$ cat src/rtl/clock_overlay_pkg.sv
// Shared geometry constants and field encoding for the clock overlay renderer.
package clock_overlay_pkg;

  localparam int unsigned DIGIT_W     = 16;
  localparam int unsigned DIGIT_H     = 16;
  localparam int unsigned DIGIT_PITCH = 20;
  localparam int unsigned SEG_T       = 2;
  localparam int unsigned N_SLOTS     = 6;

  localparam int unsigned COLON0_X    = 37;
  localparam int unsigned COLON1_X    = 77;
  localparam int unsigned COLON_Y0    = 5;
  localparam int unsigned COLON_Y1    = 11;
  localparam int unsigned COLON_SZ    = 2;

  typedef enum logic [1:0] {
    FIELD_NONE = 2'd0,
    FIELD_HOUR = 2'd1,
    FIELD_MIN  = 2'd2,
    FIELD_SEC  = 2'd3
  } field_e;

endpackage

$ cat src/rtl/clock_overlay_renderer_glyph.sv
// Combinational seven-segment glyph: BCD value plus local cell x/y -> pixel on.
module seven_seg_glyph
  import clock_overlay_pkg::*;
(
  input  logic [3:0] bcd_i,
  input  logic [3:0] lx_i,
  input  logic [3:0] ly_i,
  output logic       on_o
);

  localparam logic [3:0] THICK  = 4'(SEG_T);
  localparam logic [3:0] MID_LO = 4'(DIGIT_H / 2 - 1);
  localparam logic [3:0] MID_HI = 4'(DIGIT_H / 2 - 1 + SEG_T - 1);
  localparam logic [3:0] FAR_Y  = 4'(DIGIT_H - SEG_T);
  localparam logic [3:0] FAR_X  = 4'(DIGIT_W - SEG_T);

  logic [6:0] seg;  // {a,b,c,d,e,f,g}
  logic top_row, mid_row, bot_row, left_col, right_col, upper_half, lower_half;

  always_comb begin
    case (bcd_i)
      4'd0:    seg = 7'b1111110;
      4'd1:    seg = 7'b0110000;
      4'd2:    seg = 7'b1101101;
      4'd3:    seg = 7'b1111001;
      4'd4:    seg = 7'b0110011;
      4'd5:    seg = 7'b1011011;
      4'd6:    seg = 7'b1011111;
      4'd7:    seg = 7'b1110000;
      4'd8:    seg = 7'b1111111;
      4'd9:    seg = 7'b1111011;
      default: seg = 7'b0000000;
    endcase
  end

  // Vertical bars overlap the middle bar so the corners join cleanly.
  always_comb begin
    top_row    = ly_i < THICK;
    mid_row    = (ly_i >= MID_LO) && (ly_i <= MID_HI);
    bot_row    = ly_i >= FAR_Y;
    left_col   = lx_i < THICK;
    right_col  = lx_i >= FAR_X;
    upper_half = ly_i <= MID_HI;
    lower_half = ly_i >= MID_LO;
    on_o = (seg[6] & top_row)
         | (seg[5] & right_col & upper_half)
         | (seg[4] & right_col & lower_half)
         | (seg[3] & bot_row)
         | (seg[2] & left_col & lower_half)
         | (seg[1] & left_col & upper_half)
         | (seg[0] & mid_row);
  end

endmodule

$ cat src/rtl/clock_overlay_renderer.sv
// Two-stage pipelined VGA overlay drawing N_ROWS HH:MM:SS rows with edit blink
// and alarm background flash.
module clock_overlay_renderer
  import clock_overlay_pkg::*;
#(
  parameter int unsigned N_ROWS       = 2,
  parameter int unsigned ORIGIN_X     = 270,
  parameter int unsigned ORIGIN_Y     = 232,
  parameter int unsigned ROW_PITCH    = 30,
  parameter int unsigned BLINK_FRAMES = 30,
  parameter logic [11:0] FG_NORMAL    = 12'h000,
  parameter logic [11:0] FG_SET       = 12'hF00,
  parameter logic [11:0] BG_COLOR     = 12'hFFF,
  parameter logic [11:0] BG_ALARM     = 12'hF80,
  localparam int unsigned ROW_W       = (N_ROWS > 1) ? $clog2(N_ROWS) : 1
)(
  input  logic                   clk,
  input  logic                   reset_n,
  input  logic                   pix_tick,
  input  logic                   video_on,
  input  logic [9:0]             pix_x,
  input  logic [9:0]             pix_y,
  input  logic [24*N_ROWS-1:0]   digits,
  input  logic                   settime,
  input  logic [ROW_W-1:0]       edit_row,
  input  logic [1:0]             edit_field,
  input  logic                   alarm_ring,
  output logic [11:0]            graph_rgb,
  output logic                   video_on_q
);

  localparam int unsigned CNT_W = (BLINK_FRAMES > 1) ? $clog2(BLINK_FRAMES) : 1;
  localparam logic [CNT_W-1:0] CNT_LAST = CNT_W'(BLINK_FRAMES - 1);

  logic             s1_vid_q, s1_hit_q, s1_colon_q;
  logic             s1_hit_d, s1_colon_d;
  logic [ROW_W-1:0] s1_row_q, s1_row_d;
  logic [2:0]       s1_slot_q, s1_slot_d;
  logic [3:0]       s1_lx_q, s1_lx_d, s1_ly_q, s1_ly_d;
  logic [10:0]      x11, y11, dx, dy;

  logic [11:0]      rgb_q, rgb_d;
  logic             vid2_q;
  logic [CNT_W-1:0] cnt_q, cnt_d;
  logic             phase_q, phase_d, settime_q;
  logic             frame_start;

  logic [3:0]       nibble;
  logic             glyph_on, hidden, fg;
  field_e           field;

  always_comb begin
    s1_hit_d   = 1'b0;
    s1_colon_d = 1'b0;
    s1_row_d   = '0;
    s1_slot_d  = '0;
    s1_lx_d    = '0;
    s1_ly_d    = '0;
    dy         = '0;
    x11        = {1'b0, pix_x};
    y11        = {1'b0, pix_y};
    dx         = x11 - 11'(ORIGIN_X);
    for (int unsigned r = 0; r < N_ROWS; r++) begin
      if (x11 >= 11'(ORIGIN_X) &&
          y11 >= 11'(ORIGIN_Y + ROW_PITCH * r) &&
          y11 <  11'(ORIGIN_Y + ROW_PITCH * r + DIGIT_H)) begin
        dy       = y11 - 11'(ORIGIN_Y + ROW_PITCH * r);
        s1_row_d = ROW_W'(r);
        for (int unsigned k = 0; k < N_SLOTS; k++) begin
          if (dx >= 11'(DIGIT_PITCH * k) && dx < 11'(DIGIT_PITCH * k + DIGIT_W)) begin
            s1_hit_d  = 1'b1;
            s1_slot_d = 3'(k);
            s1_lx_d   = 4'(dx - 11'(DIGIT_PITCH * k));
            s1_ly_d   = 4'(dy);
          end
        end
        if (((dx >= 11'(COLON0_X) && dx < 11'(COLON0_X + COLON_SZ)) ||
             (dx >= 11'(COLON1_X) && dx < 11'(COLON1_X + COLON_SZ))) &&
            ((dy >= 11'(COLON_Y0) && dy < 11'(COLON_Y0 + COLON_SZ)) ||
             (dy >= 11'(COLON_Y1) && dy < 11'(COLON_Y1 + COLON_SZ))))
          s1_colon_d = 1'b1;
      end
    end
  end

  always_comb begin
    nibble = '0;
    for (int unsigned r = 0; r < N_ROWS; r++)
      for (int unsigned k = 0; k < N_SLOTS; k++)
        if (s1_row_q == ROW_W'(r) && s1_slot_q == 3'(k))
          nibble = digits[24*r + 20 - 4*k +: 4];
  end

  seven_seg_glyph u_glyph (
    .bcd_i (nibble),
    .lx_i  (s1_lx_q),
    .ly_i  (s1_ly_q),
    .on_o  (glyph_on)
  );

  always_comb begin
    field  = field_e'(edit_field);
    hidden = settime && (edit_row == s1_row_q) && (32'(edit_row) < N_ROWS) &&
             (field != FIELD_NONE) && (s1_slot_q[2:1] == (edit_field - 2'd1)) &&
             phase_q;
    fg     = (s1_hit_q && glyph_on && !hidden) || s1_colon_q;
    if (!s1_vid_q)                rgb_d = '0;
    else if (fg)                  rgb_d = settime ? FG_SET : FG_NORMAL;
    else if (alarm_ring && phase_q) rgb_d = BG_ALARM;
    else                          rgb_d = BG_COLOR;
  end

  // A settime falling edge overrides the frame toggle so digits reappear at once.
  always_comb begin
    frame_start = (pix_x == '0) && (pix_y == '0);
    cnt_d       = cnt_q;
    phase_d     = phase_q;
    if (frame_start) begin
      if (cnt_q == CNT_LAST) begin
        cnt_d   = '0;
        phase_d = ~phase_q;
      end else begin
        cnt_d = cnt_q + 1'b1;
      end
    end
    if (settime_q && !settime) phase_d = 1'b0;
  end

  always_ff @(posedge clk or negedge reset_n) begin
    if (!reset_n) begin
      s1_vid_q   <= 1'b0;
      s1_hit_q   <= 1'b0;
      s1_colon_q <= 1'b0;
      s1_row_q   <= '0;
      s1_slot_q  <= '0;
      s1_lx_q    <= '0;
      s1_ly_q    <= '0;
      rgb_q      <= '0;
      vid2_q     <= 1'b0;
      cnt_q      <= '0;
      phase_q    <= 1'b0;
      settime_q  <= 1'b0;
    end else if (pix_tick) begin
      s1_vid_q   <= video_on;
      s1_hit_q   <= s1_hit_d;
      s1_colon_q <= s1_colon_d;
      s1_row_q   <= s1_row_d;
      s1_slot_q  <= s1_slot_d;
      s1_lx_q    <= s1_lx_d;
      s1_ly_q    <= s1_ly_d;
      rgb_q      <= rgb_d;
      vid2_q     <= s1_vid_q;
      cnt_q      <= cnt_d;
      phase_q    <= phase_d;
      settime_q  <= settime;
    end
  end

  assign graph_rgb  = rgb_q;
  assign video_on_q = vid2_q;

endmodule
$ cat config.mk
export PLATFORM = ihp-sg13g2
export DESIGN_NAME = clock_overlay_renderer
export DESIGN_NICKNAME = d
export VERILOG_FILES = /design/src/rtl/clock_overlay_pkg.sv /design/src/rtl/clock_overlay_renderer_glyph.sv /design/src/rtl/clock_overlay_renderer.sv
export SDC_FILE = /design/constraint.sdc
export NUM_CORES = 1
export LEC_CHECK = 0
export BUFFER_PORTS_ARGS = -buffer_cell sg13g2_buf_2
export CAP_MARGIN = 20
export CORE_UTILIZATION = 54
export DETAILED_ROUTE_END_ITERATION = 6
export PLACE_DENSITY = 0.94
export SLEW_MARGIN = 20
export SYNTH_ARGS = -nofsm -noshare
export SYNTH_HDL_FRONTEND = slang
export SYNTH_SLANG_ARGS = --single-unit
$ cat constraint.sdc
create_clock -name clk -period 1.9 [get_ports clk]
set_clock_uncertainty 0.2 [all_clocks]
set_input_delay 0.475 -clock clk [delete_from_list [all_inputs] [get_ports clk]]
set_output_delay 0.475 -clock clk [all_outputs]
set_load 0.03 [all_outputs]
==> flow_metrics.py <==
metrics = {
    "detailed_routing": {
        "vias_per_cell": 6.27,
        "drt_wl_total_um": 12200,
        "firstDrtPassIters": 4,
        "dr.first_iter.drc_count": 265,
        "antenna_left": 0,
        "wire_per_inst_um": 23.8,
        "drc_errors": 0,
        "vias": 3216,
    },
    "yosys": {
        "netlist_instances": 370,
        "ys_warn_count": 1,
        "synthFlopType": "dfrbpq_1",
        "avgSynthCellArea_sq_um": 12.8,
        "netlist_area_sq_um": 4750,
        "syn_nets": 447,
        "seq_area_frac_synth_pct": 25.8,
        "ys_ff_latch": 25,
        "ys_types": 34,
    },
    "clock_network": {
        "htree_levels": 2,
        "cts_sinks": 25,
        "cts_buffer_depth": 2,
        "clk_latency_ns": 0.19,
        "path_clk_slew_ns": 0.05,
        "cts_root_buffer": "buf_4",
        "cts_tree": "done",
        "cts_made_buffers": 5,
    },
    "placement": {
        "placed_cell_area_sq_um": 5760,
        "hpwl_um": 9960,
        "io_buffers": 89,
        "post-place-ws_ns": -0.206,
        "place_congestion": 0.546,
    },
    "grt": {
        "grt_start_max_net_pins": 9,
        "overflow": 0,
        "antenna_found_initial": 0,
        "grt_pass1_wl_um": 18900,
        "globalRouteTotalUtil_pct": 9.76,
        "first_global_vias": 3075,
    },
    "timing": {
        "relSlewSlack_pct": 90.0,
        "tightest_slew_ns": 0.251,
        "period_share_pct": 101,
        "setup_viol": 1,
        "drv_fanout": 0,
        "fin_ws_ns": -0.0236,
        "rsz0062_at_grt": "yes",
        "whs_ns": 0.103,
        "slew_viol_final": 0,
        "finalHoldViolations": 0,
        "max_freq_mhz": 520,
        "period_needed_ns": 1.92,
    },
    "cells_and_area": {
        "regArea_sq_um": 1230,
        "finalNetCount": 589,
        "multi_input_area_sq_um": 3120,
        "drive_above_1_share_pct": 24.4,
        "area_growth_pct": 27.1,
        "fin_area_sq_um": 6040,
        "n_antenna_cell": 0,
        "nFillCells": 406,
    },
    "critical_path": {
        "cpPeakStageDelay_ns": 0.22,
        "cp-end-kind": "flop",
        "crit_chain": "buf_16, mux2_1, nand3b_1, nand4_1, or2_2, xor2_1, or3_1, nand4_1, nand4_1, o21ai_1",
        "crit_type": "input port to flop",
        "r2r_cells": 12,
        "slowest_stage": "or2_2",
        "cp_common_cell": "nand4_1",
        "start_kind": "input port",
        "arrival_ns": 1.78,
        "critPathRequiredTime_ns": 1.76,
        "crit_path_max_fanout": 6,
    },
    "min_path": {
        "hold_path_class": "flop to flop",
        "worstHoldPathCells": 2,
    },
    "die": {
        "die_y_um": 129,
        "start_util_pct": 56.3,
        "ios": 90,
        "core-area_sq_um": 8450,
        "fp.dieW_um": 129,
        "fp.dieArea_sq_um": 16600,
        "well_tap_count": 0,
        "fp-row-count": 24,
    },
    "pwr": {
        "static-leakage-power_nw": 191,
        "ir_drop_uv": 1280,
        "power_density_nw_per_um2": 206,
        "total_power_mw": 1.24,
    },
    "run_status": {
        "status": "complete, but fails checks",
        "violations": "negative setup slack",
    },
    "job": {
        "maxCapViolations": 0,
    },
}
-- per-stage QoR --
stage          util, %  setup TNS (ns)  std cells
2_1_floorplan        -               0        370
3_3_place_gp      68.1          -0.601        497
3_5_place_dp      68.1           -1.30        497
4_1_cts           69.7               0        507
5_1_grt           71.5          -0.109        513
6_report          71.5         -0.0236        513
-- cell families (layout without fill, tap and decap cells) --
group           Yosys count  after routing  synth area share, %
xor+xnor                  9              9                 2.75
compound gates           91             91                 18.7
flops                    25             25                 25.8
mux                      19             19                 7.26
simple gates            179            179                 36.2
buf+inv                  47            190                 9.36
-- power breakdown --
part / internal [mW] / total, mW / switching [mW]
registers: 0.727 / 0.738 / 0.0102
clock network: 0.102 / 0.211 / 0.109
logic: 0.137 / 0.292 / 0.155
-- worst paths after layout --
check | endpoint | slack, ns | startpoint
hold / removal | s1_lx_q[1] | 0.10 | s1_lx_q[1]
setup reg to reg | graph_rgb[6] | -0.02 | s1_slot_q[0]
hold reg to reg | s1_lx_q[1] | 0.10 | s1_lx_q[1]
min in group asynchronous | s1_hit_q | 0.32 | reset_n
setup / recovery | graph_rgb[6] | -0.02 | digits[45]
max in group asynchronous | s1_slot_q[2] | 0.88 | reset_n
-- registers in the layout, summed over array words and instances, names as in the netlist --
signal	cells
cnt_q	5
s1_ly_q	4
graph_rgb	3
s1_lx_q	3
s1_slot_q	3
phase_q	1
s1_colon_q	1
s1_hit_q	1
s1_row_q	1
s1_vid_q	1
settime_q	1
video_on_q	1
-- area by class of cell --
| cell class | instances | share of cell area [%] |
|---|---|---|
| clock inverter | 3 | 0.270 |
| sequential | 25 | 20.4 |
| multi-input combinational | 298 | 51.6 |
| inverter | 17 | 1.53 |
| timing repair buffer | 165 | 25.0 |
| clock buffer | 5 | 1.20 |
-- per-layer routing --
layer	vias up	wire (um)	global-route usage, %
Metal1	1622	-	-
Metal2	1466	6630	27.5
Metal3	126	4930	12.9
Metal4	2	631	0.373
Metal5	-	16	0
-- synthesized netlist by cell type (3+ instances only) --
library cell  instances  area [sq um]
o21ai_1              40           363
a21oi_1              29           263
nand2_1              28           203
dfrbpq_1             25          1220
nand3_1              24           218
buf_1                20           145
nand3b_1             20           254
mux2_1               19           345
nor2_1               19           138
inv_1                17          92.5
nor2b_1              16           145
nand2b_1             15           136
nand4_1              14           152
nor3_1               12           109
a22oi_1              11           119
a21o_1                9           114
nor4_1                6          65.3
or2_1                 6          54.4
xnor2_1               5          72.6
buf_4                 4          58.1
buf_8                 4          94.3
or3_1                 4          50.8
xor2_1                4          58.1
and2_1                3          27.2
and3_1                3          38.1
-- placed cells by master (no fill, tap or decap), types with 11 or more instances in the layout --
cell / instances
nand3b_1: 20
mux2_1: 19
buf_2: 95
buf_1: 60
nand3_1: 24
nand4_1: 14
nor2_1: 19
nor3_1: 11
inv_1: 20
o21ai_1: 40
a22oi_1: 11
dfrbpq_1: 21
nand2_1: 28
nand2b_1: 15
a21oi_1: 28
nor2b_1: 14
-- worst max-delay path, delay by kind of cell --
kind	cells	cell delay, ns
buffers and inverters	1	0.06
multiplexers	1	0.10
AO/OA/AOI/OAI	1	0.13
AND/OR/NAND/NOR	6	0.89
XOR/XNOR	1	0.13
-- repair_timing --
item,CTS,global route
pin swaps,3,13
endpoints found under the setup margin,3,9
setup buffers,2,6
gates resized for setup,7,14
hold buffers,0,0
Note: power is estimated with default switching activity, not from simulation.
